**src/rtl/wall_pkg.sv**
```systemverilog
// Shared types for the wall fleet controller: per-wall state codes, draw job kinds,
// and an index-width helper.
package wall_pkg;

  typedef enum logic [3:0] {
    W_READY = 4'h5,
    W_MOVE  = 4'h6,
    W_STOP  = 4'h7,
    W_DRAW  = 4'h8
  } wall_state_e;

  typedef enum logic [1:0] {
    K_PLACE = 2'd0,
    K_SHIFT = 2'd1,
    K_ERASE = 2'd2
  } draw_kind_e;

  // Width of an index over n items, never less than one bit.
  function automatic int id_width(input int n);
    return (n <= 1) ? 1 : $clog2(n);
  endfunction

endpackage

```
**src/rtl/wall_rr_arbiter.sv**
```systemverilog
// Round-robin grant over N requesters with a registered priority pointer.
// The pointer parks on a stalled winner so the granted job stays put until accepted.
module wall_rr_arbiter #(
  parameter int N    = 4,
  parameter int ID_W = 2
) (
  input  logic            clk,
  input  logic            resetn,
  input  logic [N-1:0]    req_i,
  input  logic            xfer_i,
  output logic            valid_o,
  output logic [ID_W-1:0] grant_o
);

  logic [ID_W-1:0] ptr_q, ptr_d;
  logic [ID_W-1:0] idx;

  // NOTE: every variable gets a default before the search loop so no latch is inferred.
  always_comb begin
    valid_o = 1'b0;
    grant_o = ptr_q;
    idx     = '0;
    for (int k = 0; k < N; k++) begin
      idx = ID_W'((int'(ptr_q) + k) % N);
      if (!valid_o && req_i[idx]) begin
        valid_o = 1'b1;
        grant_o = idx;
      end
    end
  end

  always_comb begin
    ptr_d = ptr_q;
    if (valid_o) begin
      if (!xfer_i)                   ptr_d = grant_o;
      else if (int'(grant_o) == N-1) ptr_d = '0;
      else                           ptr_d = grant_o + 1'b1;
    end
  end

  // NOTE: state registers use non-blocking assignments so all flops update together.
  always_ff @(posedge clk) begin
    if (!resetn) ptr_q <= '0;
    else         ptr_q <= ptr_d;
  end

endmodule

```
**src/rtl/wall_fleet_ctrl.sv**
```systemverilog
// Fleet of scrolling walls sharing one draw engine. Define WALL_WRAP_EN to wrap walls
// back to X_START at the end of track; otherwise they are erased and retired.
module wall_fleet_ctrl
  import wall_pkg::*;
#(
  parameter int N_WALLS  = 4,
  parameter int X_W      = 8,
  parameter int X_START  = 159,
  parameter int X_END    = 0,
  parameter int STEP     = 1,
  parameter int MOVE_DIV = 2
) (
  input  logic                          clk,
  input  logic                          resetn,
  input  logic                          frame_tick,
  input  logic                          launch,
  output logic                          launch_ack,
  input  logic [N_WALLS-1:0]            touched,
  output logic                          draw_valid,
  input  logic                          draw_ready,
  output logic [id_width(N_WALLS)-1:0]  draw_id,
  output logic [1:0]                    draw_kind,
  output logic [X_W-1:0]                draw_x,
  output logic [X_W-1:0]                draw_prev_x,
  output logic [4*N_WALLS-1:0]          wall_state,
  output logic [X_W*N_WALLS-1:0]        wall_x,
  output logic                          any_stopped
);

  localparam int              ID_W      = id_width(N_WALLS);
  localparam int              DIV_W     = id_width(MOVE_DIV);
  localparam logic [X_W-1:0]  X_START_C = X_W'(X_START);
  localparam logic [X_W-1:0]  STEP_C    = X_W'(STEP);
  localparam logic [X_W:0]    END_LIM   = (X_W+1)'(X_END + STEP);

  logic [DIV_W-1:0]   div_q, div_d;
  logic               move_pulse;
  logic               launch_ack_q;
  logic               xfer, found;
  logic [ID_W-1:0]    grant;
  logic [N_WALLS-1:0] ready_vec, stop_vec, req_vec, launch_sel;
  draw_kind_e         kind_w  [N_WALLS];
  logic [X_W-1:0]     jx_w    [N_WALLS];
  logic [X_W-1:0]     jp_w    [N_WALLS];

  always_comb begin
    move_pulse = frame_tick && (div_q == DIV_W'(MOVE_DIV - 1));
    div_d      = div_q;
    if (frame_tick) div_d = move_pulse ? '0 : div_q + 1'b1;
  end

  always_comb begin
    launch_sel = '0;
    found      = 1'b0;
    for (int i = 0; i < N_WALLS; i++) begin
      if (launch && ready_vec[i] && !found) begin
        launch_sel[i] = 1'b1;
        found         = 1'b1;
      end
    end
  end

  always_ff @(posedge clk) begin
    if (!resetn) begin
      div_q        <= '0;
      launch_ack_q <= 1'b0;
    end else begin
      div_q        <= div_d;
      launch_ack_q <= launch && (|ready_vec);
    end
  end

  wall_rr_arbiter #(.N(N_WALLS), .ID_W(ID_W)) u_arb (
    .clk     (clk),
    .resetn  (resetn),
    .req_i   (req_vec),
    .xfer_i  (xfer),
    .valid_o (draw_valid),
    .grant_o (grant)
  );

  assign xfer        = draw_valid && draw_ready;
  assign launch_ack  = launch_ack_q;
  assign any_stopped = |stop_vec;
  assign draw_id     = grant;
  assign draw_kind   = kind_w[grant];
  assign draw_x      = jx_w[grant];
  assign draw_prev_x = jp_w[grant];

  for (genvar i = 0; i < N_WALLS; i++) begin : g_wall
    wall_state_e    state_q, state_d, ret_q, ret_d;
    draw_kind_e     kind_q, kind_d;
    logic [X_W-1:0] x_q, x_d, jx_q, jx_d, jp_q, jp_d;
    logic           pend_q, pend_d, mv_q, mv_d, tp_q, tp_d;
    logic           own_xfer;

    assign own_xfer = xfer && (grant == ID_W'(i));

    always_comb begin
      state_d = state_q;
      ret_d   = ret_q;
      kind_d  = kind_q;
      x_d     = x_q;
      jx_d    = jx_q;
      jp_d    = jp_q;
      pend_d  = pend_q;
      mv_d    = mv_q;
      tp_d    = tp_q;
      case (state_q)
        W_READY: if (launch_sel[i]) begin
          x_d     = X_START_C;
          kind_d  = K_PLACE;
          jx_d    = X_START_C;
          jp_d    = X_START_C;
          pend_d  = 1'b1;
          mv_d    = 1'b0;
          tp_d    = 1'b0;
          ret_d   = W_MOVE;
          state_d = W_DRAW;
        end
        W_MOVE: begin
          if (touched[i] || tp_q) begin
            kind_d  = K_ERASE;
            jx_d    = x_q;
            jp_d    = x_q;
            pend_d  = 1'b1;
            ret_d   = W_STOP;
            state_d = W_DRAW;
          end else if (mv_q || move_pulse) begin
            mv_d    = 1'b0;
            pend_d  = 1'b1;
            state_d = W_DRAW;
            if ({1'b0, x_q} < END_LIM) begin
`ifdef WALL_WRAP_EN
              kind_d = K_SHIFT;
              x_d    = X_START_C;
              jx_d   = X_START_C;
              jp_d   = x_q;
              ret_d  = W_MOVE;
`else
              kind_d = K_ERASE;
              jx_d   = x_q;
              jp_d   = x_q;
              ret_d  = W_READY;
`endif
            end else begin
              kind_d = K_SHIFT;
              x_d    = x_q - STEP_C;
              jx_d   = x_q - STEP_C;
              jp_d   = x_q;
              ret_d  = W_MOVE;
            end
          end
        end
        W_DRAW: begin
          // Pulses and touches seen while drawing are held for the next MOVE cycle.
          mv_d = mv_q || move_pulse;
          tp_d = tp_q || touched[i];
          if (own_xfer) begin
            pend_d  = 1'b0;
            state_d = ret_q;
          end
        end
        W_STOP: begin
          mv_d    = 1'b0;
          tp_d    = 1'b0;
          state_d = W_READY;
        end
        default: state_d = W_READY;
      endcase
    end

    always_ff @(posedge clk) begin
      if (!resetn) begin
        state_q <= W_READY;
        ret_q   <= W_READY;
        kind_q  <= K_PLACE;
        x_q     <= X_START_C;
        jx_q    <= X_START_C;
        jp_q    <= X_START_C;
        pend_q  <= 1'b0;
        mv_q    <= 1'b0;
        tp_q    <= 1'b0;
      end else begin
        state_q <= state_d;
        ret_q   <= ret_d;
        kind_q  <= kind_d;
        x_q     <= x_d;
        jx_q    <= jx_d;
        jp_q    <= jp_d;
        pend_q  <= pend_d;
        mv_q    <= mv_d;
        tp_q    <= tp_d;
      end
    end

    assign wall_state[4*i +: 4]   = state_q;
    assign wall_x[X_W*i +: X_W]   = x_q;
    assign ready_vec[i]           = (state_q == W_READY);
    assign stop_vec[i]            = (state_q == W_STOP);
    assign req_vec[i]             = pend_q;
    assign kind_w[i]              = kind_q;
    assign jx_w[i]                = jx_q;
    assign jp_w[i]                = jp_q;
  end

endmodule

```
**config.mk**
```make
export PLATFORM = ihp-sg13g2
export DESIGN_NAME = wall_fleet_ctrl
export DESIGN_NICKNAME = d
export VERILOG_FILES = /design/src/rtl/wall_pkg.sv /design/src/rtl/wall_rr_arbiter.sv /design/src/rtl/wall_fleet_ctrl.sv
export SDC_FILE = /design/constraint.sdc
export NUM_CORES = 1
export LEC_CHECK = 0
export ABC_AREA = 1
export CAP_MARGIN = 5
export CELL_PAD_IN_SITES_DETAIL_PLACEMENT = 0
export CELL_PAD_IN_SITES_GLOBAL_PLACEMENT = 2
export CORE_MARGIN = 24
export CORE_UTILIZATION = 35
export CTS_BUF_LIST = sg13g2_buf_4 sg13g2_buf_8
export CTS_CLUSTER_DIAMETER = 120
export DETAILED_ROUTE_END_ITERATION = 8
export DONT_BUFFER_PORTS = 1
export PLACE_DENSITY = 0.72
export SLEW_MARGIN = 20
export SYNTH_ARGS = -nofsm -noshare
export SYNTH_HDL_FRONTEND = slang
export SYNTH_HIERARCHICAL = 1
export SYNTH_SLANG_ARGS = --single-unit
```
**constraint.sdc**
```tcl
create_clock -name clk -period 1.99 [get_ports clk]
set_input_delay 0.398 -clock clk [delete_from_list [all_inputs] [get_ports clk]]
set_output_delay 0.398 -clock clk [all_outputs]
set_load 0.01 [all_outputs]
```
==> results of run 1 <==
## cells in the mapped netlist, drive strengths merged
cell type	n	area, sq um
nor2b	12	112
nor2	81	639
a21oi	105	958
nor3	20	218
nand2	269	2020
xor2	4	58.1
nand4	4	43.5
buf	51	595
nand3b	4	50.8
nand3	77	699
o21ai	85	771
a22oi	44	477
xnor2	12	174
nand2b	23	220
tiehi	2	14.5
a21o	2	25.4
nor4	4	65.3
dfrbpq	144	7050
inv	91	521
and2	2	18.1
## metrics by stage
stage	area (sq um)	worst slack, ps	TNS (ps)	total power, W
3_5_place_dp	16000	-183	-1520	0.0111
5_1_grt	17800	-586	-11290	0.0159
4_1_cts	17600	-257	-4020	0.0146
6_report	17800	-422	-6970	0.0149
3_3_place_gp	16000	-19.1	-25.8	0.0111
2_1_floorplan	15800	55.0	0	0.00902
## power by group through the flow
stage | Sequential (W) | Clock, W | Combinational [W]
floorplan | 0.00525 | 0 | 0.00377
global placement | 0.00553 | 0 | 0.00553
detailed placement | 0.00551 | 0 | 0.00558
CTS | 0.00549 | 0.00286 | 0.00625
global route | 0.00556 | 0.00300 | 0.00736
finish | 0.00547 | 0.00282 | 0.00664
## per-layer routing
layer | GRT usage (%) | routed length [um] | up-vias
Metal5 | 0 | 0 | -
Metal4 | 0 | 248 | 0
Metal3 | 12.6 | 16900 | 59
Metal2 | 18.6 | 20100 | 3356
Metal1 | - | - | 3949
## critical path, stage by stage, from the launching register on
cell      delay (ps)
dfrbpq_2         180
buf_8             90
xor2_1           130
nand2_2           60
nand2_2           80
nor2_2            90
nand4_1          190
nand2_1          100
buf_1            100
nand2_2           50
nand2_2           80
inv_2             50
nor2_2            70
buf_4            130
a22oi_1          150
nand2_2           70
buf_4            100
## cells in the final DEF, fill, tap and decap left out, types with 12 or more instances in the layout
cell      count
nand2_1     219
xnor2_1      12
inv_1        98
buf_2        15
o21ai_1      85
nor2_1       64
nand3_1      77
nand2_2      50
tiehi       144
nor2_2       17
dfrbpq_1    142
buf_1        83
a22oi_1      44
nor3_1       15
nand2b_1     21
buf_8        64
a21oi_1     103
## what timing repair did
action | in CTS | in global routing
pin swaps | 16 | 18
resized for setup | 45 | 35
setup endpoints to repair | 19 | 39
hold buffers | 0 | 0
setup buffers | 23 | 12
## how the worst max path moves through the flow
stage          slack (ps)            from          endpoint
6_report             -420  u_arb/ptr_q[0]    draw_prev_x[5]
5_1_grt              -590  u_arb/ptr_q[0]    draw_prev_x[6]
4_1_cts              -260  u_arb/ptr_q[0]    draw_prev_x[5]
3_5_place_dp         -180  u_arb/ptr_q[1]    draw_prev_x[1]
3_3_place_gp          -20  u_arb/ptr_q[0]  g_wall[1].pend_q
2_1_floorplan          60  u_arb/ptr_q[0]         draw_x[5]
## logic make-up (layout without fill, tap and decap cells)
family	after synthesis	after routing	synth area share, %
and+or+nand+nor	496	496	27.7
DFF	144	144	47.9
buffers and inverters	142	278	7.57
xor gates and xnor gates	16	16	1.58
other	2	144	0.0985
AOI/OAI and AO/OA	236	236	15.2
## area by class of cell
cell class	count	area share (%)
Clock inverter	16	0.488
Multi-Input combinational cell	748	37.6
Clock buffer	49	6.48
Sequential cell	144	39.6
Timing Repair Buffer	122	7.03
Inverter	91	2.99
Tie cell	144	5.86
## flip-flops by register name, indices dropped and copies added (netlist names), 2 cells and up
signal          count
u_arb/ptr_q         2
g_wall.x_q         32
g_wall.ret_q        8
g_wall.kind_q       8
g_wall.tp_q         4
g_wall.pend_q       4
g_wall.jp_q        32
g_wall.mv_q         4
g_wall.state_q     16
g_wall.jx_q        32
==> qor.yml, run 1 <==
n_tap_cell: 0
reg2reg_to: "u_arb/ptr_q[1]"
fin_crit_sh_pct: 121
clockPowerShare_pct: 18.9
stdcell_count: 1314
r2r_slack_ps: -380
initial_core_util_pct: 35.9
wl_per_cell_um: 28.3
area_growth_pct: 21.0
final_max_slew_viol_count: 0
synth_warnings: 4
p_leak_nw: 1520
hold_viol: 0
status: "finished, violations left"
yosysUniqueCellTypes: 34
drcViolationCount: 0
die-width_um: 253
internal_power_w: 0.00937
hold_slack_ps: 179
grt_usage_pct: 7.64
rows: 53
ant_nets: 0
worstSetupPathType: "register to primary output"
clock_latency_ps: 310
htreeDepth: 5
routed_via_density: 5.60
initialDrtViolationCount: 276
cts_tree: "built"
first_global_vias: 7758
fin_skew_ps: 7.02
rsz0062_at_grt: "yes"
min_path_cells: 1
cp.arrival_ps: 2010
endpoint_kind: "primary output"
grt_pass1_wl_um: 56000
drv_cap: 0
layout_setup_ws_ps: -422
drt-pass1-iter-count: 4
root_buffer: "buf_8"
critPathRequiredTime_ps: 1590
dieArea_sq_um: 64100
min_from: "resetn"
num_io_pins: 80
reg2reg_from: "u_arb/ptr_q[0]"
period_needed_ps: 2410
core-area_sq_um: 41100
io_buffers: 0
seqCellArea_sq_um: 7060
route.vias.total: 7364
cts_made_buffers: 49
clkTransAtPathRegs_ps: 20
antenna_found_initial: 0
rr_worst_depth: 27
wl_um: 37200
ys_ff_latch: 144
fillers: 2663
p_switching_w: 0.00556
final_nets: 1309
slew_headroom_pct: 84.3
dp_hpwl_um: 29000
setup_viol: 21
synth_area_sq_um: 14700
postSynthAreaPerCell_sq_um: 14.2
pwr-share-comb_pct: 44.5
drv_fanout: 1
gp_congestion: 0.492
violations: "fanout limit, setup timing"
multi_input_area_sq_um: 6700
gr-total-overflow: 0
clock-sinks: 144
crit_path_start_kind: "register"
power.density_nw_per_um2: 838
drive_gt1_share_pct: 13.9
seq_power_share_pct: 36.6
hold_path_end: "g_wall[3].x_q[0]"
netlist_instances: 1036
n_antenna_cell: 0
grt_max_degree: 62
worstHoldPathType: "input pin to register"
dpl.cell_count: 1219
die_h_um: 253
seq_area_frac_synth_pct: 47.9
clockBufferDepth: 3
netSwitchingFraction_pct: 37.2
final_util_pct: 43.4
tightest_slew_ps: 393
max_freq_mhz: 415
vdd_ir_drop_max_mv: 13.3
critPathMaxFanout: 8
(Power assumes the default switching activity.)
==> run 2, diff against run 1 <==
- ABC_AREA: 1 -> not set
- PLACE_DENSITY: 0.72 -> 0.69
- clock period: 1.99 -> 2.2 ns (I/O delays scaled with it)
==> run 2 against run 1 <==
  * The flow finishes with violations (fanout limit)
  * First-iteration DRC count grew 40%
  * Critical endpoint is now draw_prev_x[6]
  * Die area grew 4.1%
  * Wire length grew 4.8%
==> qor.yml, run 2 <==
grt_pass1_wl_um: 57800
mostFrequentLayoutCells: "dfrbpq_1 (144), tiehi (144), o21ai_1 (98), a21oi_1 (78), inv_1 (70)"
min_from: "resetn"
clkTransAtPathRegs_ps: 30
clockBufferDepth: 3
synth.most_common_cell: "dfrbpq_1"
worstSetupPathType: "register to primary output"
tns_ps: 0
drcViolationCount: 0
slowest_stage: "mux4_1"
critPathRequiredTime_ps: 1760
postSynthAreaPerCell_sq_um: 15.9
io_buffers: 0
antenna_found_initial: 0
final_nets: 1141
max_stage_delay_ps: 330
core-area_sq_um: 42900
cp.arrival_ps: 1590
netlist_instances: 976
setup_viol: 0
endpoint_kind: "primary output"
n_antenna_cell: 0
power.total_w: 0.00740
clock-sinks: 144
gr-total-overflow: 0
final_max_slew_viol_count: 0
tightest_slew_ps: 586
route.vias.total: 7342
htreeDepth: 5
initialDrtViolationCount: 386
fin_skew_ps: 8.01
status: "finished, violations left"
ys.flop_type: "dfrbpq_1"
cp_num_buf_inv: 2
ys_ff_latch: 144
first_global_vias: 7623
power.density_nw_per_um2: 431
drt-pass1-iter-count: 4
drv_cap: 0
dp_hpwl_um: 30600
ant_nets: 0
worstHoldPathType: "input pin to register"
seq_area_frac_synth_pct: 45.6
drive_gt1_share_pct: 7.24
yosysUniqueCellTypes: 40
rows: 54
p_leak_nw: 1670
violations: "fanout limit"
max_freq_mhz: 493
root_buffer: "buf_8"
crit_path_start_kind: "register"
synth_warnings: 4
area_growth_pct: 10.9
fillers: 2752
gp_congestion: 0.483
reg2reg_from: "g_wall[0].state_q[2]"
synth_area_leaders: "dfrbpq_1 (46%), o21ai_1 (5.7%), a21oi_1 (4.6%)"
grt_max_degree: 82
yosys-top-cells-count: "dfrbpq_1 (144), o21ai_1 (98), a21oi_1 (78)"
die_h_um: 258
wl_per_cell_um: 34.0
num_io_pins: 80
period_needed_ps: 2030
critPathMaxFanout: 7
initial_core_util_pct: 36.1
dieArea_sq_um: 66700
wl_um: 39000
fin_crit_sh_pct: 92.3
cts_tree: "built"
cp_top_family: "multiplexers"
synth_area_sq_um: 15500
slew_headroom_pct: 76.6
die-width_um: 258
drv_fanout: 1
routed_via_density: 6.41
clock_latency_ps: 310
top_regs: "g_wall.jp_q x32, g_wall.jx_q x32, g_wall.x_q x32"
crit_path_cell_trace: "nand2_1 -> a21o_1 -> a221oi_1 -> buf_4 -> buf_1 -> mux4_1"
synth_top_cell_by_area: "dfrbpq_1"
cts_made_buffers: 49
critPathLaunch: "g_wall[3].pend_q"
rsz0062_at_grt: "no"
vdd_ir_drop_max_mv: 9.85
synth_top_area_share_pct: 45.6
n_tap_cell: 0
grt_usage_pct: 7.81
hold_viol: 0
-- run 2: cell count changes after synthesis, moves of 20 or more --
cell / before / now
a21o_1: 2 / 22
buf_2: 6 / 35
nor3_1: 15 / 36
nand2_1: 251 / 69
a21oi_1: 104 / 78
nand3_1: 77 / 46
buf_1: 26 / 47
nor2b_1: 11 / 31
inv_1: 85 / 54
-- run 2: what timing repair did --
item,CTS,global route
hold buffers,0,0
hold endpoints to repair,0,0
setup buffers,0,2
gates resized for setup,1,5
endpoints found under the setup margin,2,14
-- run 2: kinds of logic (layout without fill, tap and decap cells) --
group / count (synthesis) / in the layout / synth area share [%]
simple gates: 383 / 383 / 22.6
compound gates: 256 / 256 / 16.7
buf+inv: 160 / 188 / 9.11
flops: 144 / 144 / 45.6
mux: 29 / 29 / 5.72
other cells: 2 / 144 / 0.0938
xor+xnor: 2 / 2 / 0.188
-- run 2: final cells by class --
type	count	area (sq um)	share of cell area [%]
Clock buffer	49	1160	6.73
Timing Repair Buffer	68	523	3.04
Multi-Input combinational cell	670	7010	40.8
Sequential cell	144	7050	41.1
Tie cell	144	1050	6.08
Clock inverter	16	87.1	0.507
Inverter	55	305	1.77
-- run 2: stage by stage --
stage / worst slack [ps] / utilization, % / cells / cell area [sq um] / hold slack [ps]
after CTS: 36.4 / 40.0 / 1144 / 17100 / 210
after global routing: 19.9 / 40.0 / 1146 / 17200 / 197
final: 170 / 40.0 / 1146 / 17200 / 216
after global placement: 343 / 37.0 / 1079 / 15900 / 290
after floorplan: 37.1 / - / 1118 / 16500 / 263
after detailed placement: 338 / 37.0 / 1079 / 15900 / 288
-- run 2: path summary, 6_finish.rpt --
| check | to | slack, ps | depth (start not counted) |
|---|---|---|---|
| max | draw_prev_x[6] | 170 | 6 |
| min | g_wall[2].x_q[0] | 220 | 1 |
| max reg2reg | g_wall[2].jp_q[6] | 450 | 7 |
| min reg2reg | g_wall[1].jx_q[6] | 300 | 2 |
-- run 2: per-layer routing --
layer | wire (um) | global-route usage [%] | part of all wire [%] | vias to the layer above
Metal5 | 44 | 0 | 0.11 | -
Metal4 | 676 | 0 | 1.7 | 4
Metal3 | 19100 | 13.8 | 49 | 100
Metal2 | 19200 | 17.8 | 49 | 3500
Metal1 | - | - | - | 3738
-- run 2: where the power goes --
group          total [W]  switching (W)  internal [W]
registers        0.00354      0.0000744       0.00347
clock network    0.00254       0.000884       0.00165
logic            0.00132       0.000662      0.000657
total            0.00740        0.00162       0.00577
-- run 2: worst register-to-register path, stage by stage, from the launching register on --
cell and delay (ps):
dfrbpq_1 240, nor2b_2 230, a221oi_1 130, buf_1 210, a221oi_1 460, buf_1 220, a22oi_1 80, inv_1 50
==> run 3, diff against run 2 <==
- ABC_AREA: not set -> 1
- PLACE_DENSITY: 0.69 -> 0.72
==> run 3 against run 2 <==
  * Total power is 78% higher
  * Global-route usage fell by 0.18 points
  * Largest power group is now combinational logic
  * Sequential share of layout area shrank 0.83 points
  * Design area increased by 2.1%
  * Fmax decreased by 16%
  * Hold slack better by 7.9 ps
  * Register-to-register slack worse by 290 ps
  * Count of clock-buffer cells in the layout is the same
  * Critical path type unchanged
  * The flow finishes with violations (fanout limit, setup timing)
  * Via count fell by 0.93%
  * Critical endpoint is now draw_x[6]
  * Cell count is 13% higher
==> qor.yml, run 3 (synthesis results as in run 1) <==
status: "finished, violations left"
violations: "fanout limit, setup timing"
metal2_usage_pct: 18.3
metal4_usage_pct: 0.00670
core-area_sq_um: 41100
root_buffer: "buf_8"
worstHoldPathType: "input pin to register"
final_util_pct: 42.7
hold_slack_ps: 224
grt_usage_pct: 7.63
gr-usage-metal3_pct: 12.8
cts_tree: "built"
rsz0062_at_grt: "yes"
dieArea_sq_um: 64100
initialDrtViolationCount: 391
io_buffers: 0
power.density_nw_per_um2: 751
clockBufferDepth: 3
final_nets: 1291
cp.arrival_ps: 1960
crit_path_start_kind: "register"
rows: 53
drt-pass1-iter-count: 4
antenna_found_initial: 0
reg2reg_from: "u_arb/ptr_q[0]"
worstSetupPathType: "register to primary output"
grt_pass1_wl_um: 56000
wl_um: 36500
gr-total-overflow: 0
dp_hpwl_um: 28500
endpoint_kind: "primary output"
layout_setup_ws_ps: -205
power.total_w: 0.0132
wl_metal2_um: 19400
clkTransAtPathRegs_ps: 30
tns_ps: -2440
min_from: "resetn"
initial_core_util_pct: 35.9
n_antenna_cell: 0
area_growth_pct: 19.1
route.metal4.wl_um: 244
slew_headroom_pct: 83.4
drv_fanout: 1
num_io_pins: 80
critPathLaunch: "u_arb/ptr_q[0]"
fin_crit_sh_pct: 109
final_max_slew_viol_count: 0
routed_via_density: 5.61
mostFrequentLayoutCells: "nand2_1 (227), tiehi (144), dfrbpq_1 (142), a21oi_1 (104), inv_1 (98)"
clock-sinks: 144
p_leak_nw: 1530
first_global_vias: 7803
dp_worst_setup_slack_ps: 48.6
clock_latency_ps: 310
wl_metal3_um: 16800
cts_made_buffers: 49
grt_busiest_layer: "Metal2"
drv_cap: 0
wl_per_cell_um: 28.1
grt_max_degree: 62
period_needed_ps: 2400
die-width_um: 253
n_tap_cell: 0
critPathMaxFanout: 8
top_regs: "g_wall.jp_q x32, g_wall.jx_q x32, g_wall.x_q x32"
setup_viol: 18
gp_congestion: 0.499
tightest_slew_ps: 416
ant_nets: 0
fillers: 2677
hold_viol: 0
critPathRequiredTime_ps: 1760
die_h_um: 253
htreeDepth: 5
drcViolationCount: 0
final_common_cell: "nand2_1"
drive_gt1_share_pct: 12.2
max_freq_mhz: 416
vdd_ir_drop_max_mv: 20.8
route.vias.total: 7274
fin_skew_ps: 7.29
run 3: final cells by class:
type	instances	area (sq um)	share of cell area [%]
Clock buffer	49	1160	6.59
Clock inverter	16	87.1	0.497
Inverter	91	530	3.02
Multi-Input combinational cell	748	6650	37.9
Sequential cell	144	7060	40.2
Tie cell	144	1050	5.96
Timing Repair Buffer	104	1020	5.80
run 3: per-layer routing:
layer   share of wire [%]  vias up
Metal5                  0        -
Metal4               0.67        0
Metal3                 46       55
Metal2                 53     3304
Metal1                  -     3915
run 3: through the flow:
step | std cells | cell area [sq um]
after floorplan | 1178 | 15800
after global placement | 1203 | 15800
after detailed placement | 1203 | 15800
after CTS | 1296 | 17400
after global routing | 1296 | 17500
final | 1296 | 17500
run 3: worst paths after layout:
kind	to	slack, ps	cells past startpoint
min reg2reg	g_wall[3].tp_q	300	2
max reg2reg	g_wall[3].state_q[1]	160	22
min	g_wall[3].x_q[4]	220	1
max	draw_x[6]	-200	17
run 3: what timing repair did:
| item | in CTS | in global routing |
|---|---|---|
| pin swaps | 27 | 25 |
| setup buffers | 28 | 7 |
| endpoints found under the setup margin | 18 | 24 |
| resized for setup | 43 | 16 |
| hold buffers | 0 | 0 |
run 3: critical path, cell delays in order (launching register included):
cell and delay (ps):
dfrbpq_2 190, buf_8 90, inv_8 30, nand2_1 40, nand2_2 50, nand2_1 50
nand2_2 80, nor2_2 80, nand4_1 130, buf_1 110, buf_1 70, buf_2 70
nand2_2 80, nor2_2 70, buf_8 90, a22oi_1 180, nand2_2 130, buf_8 110
run 3: power breakdown:
group          switching, W  internal (W)
Clock              0.000897       0.00165
Combinational       0.00357       0.00213
Sequential         0.000469       0.00446
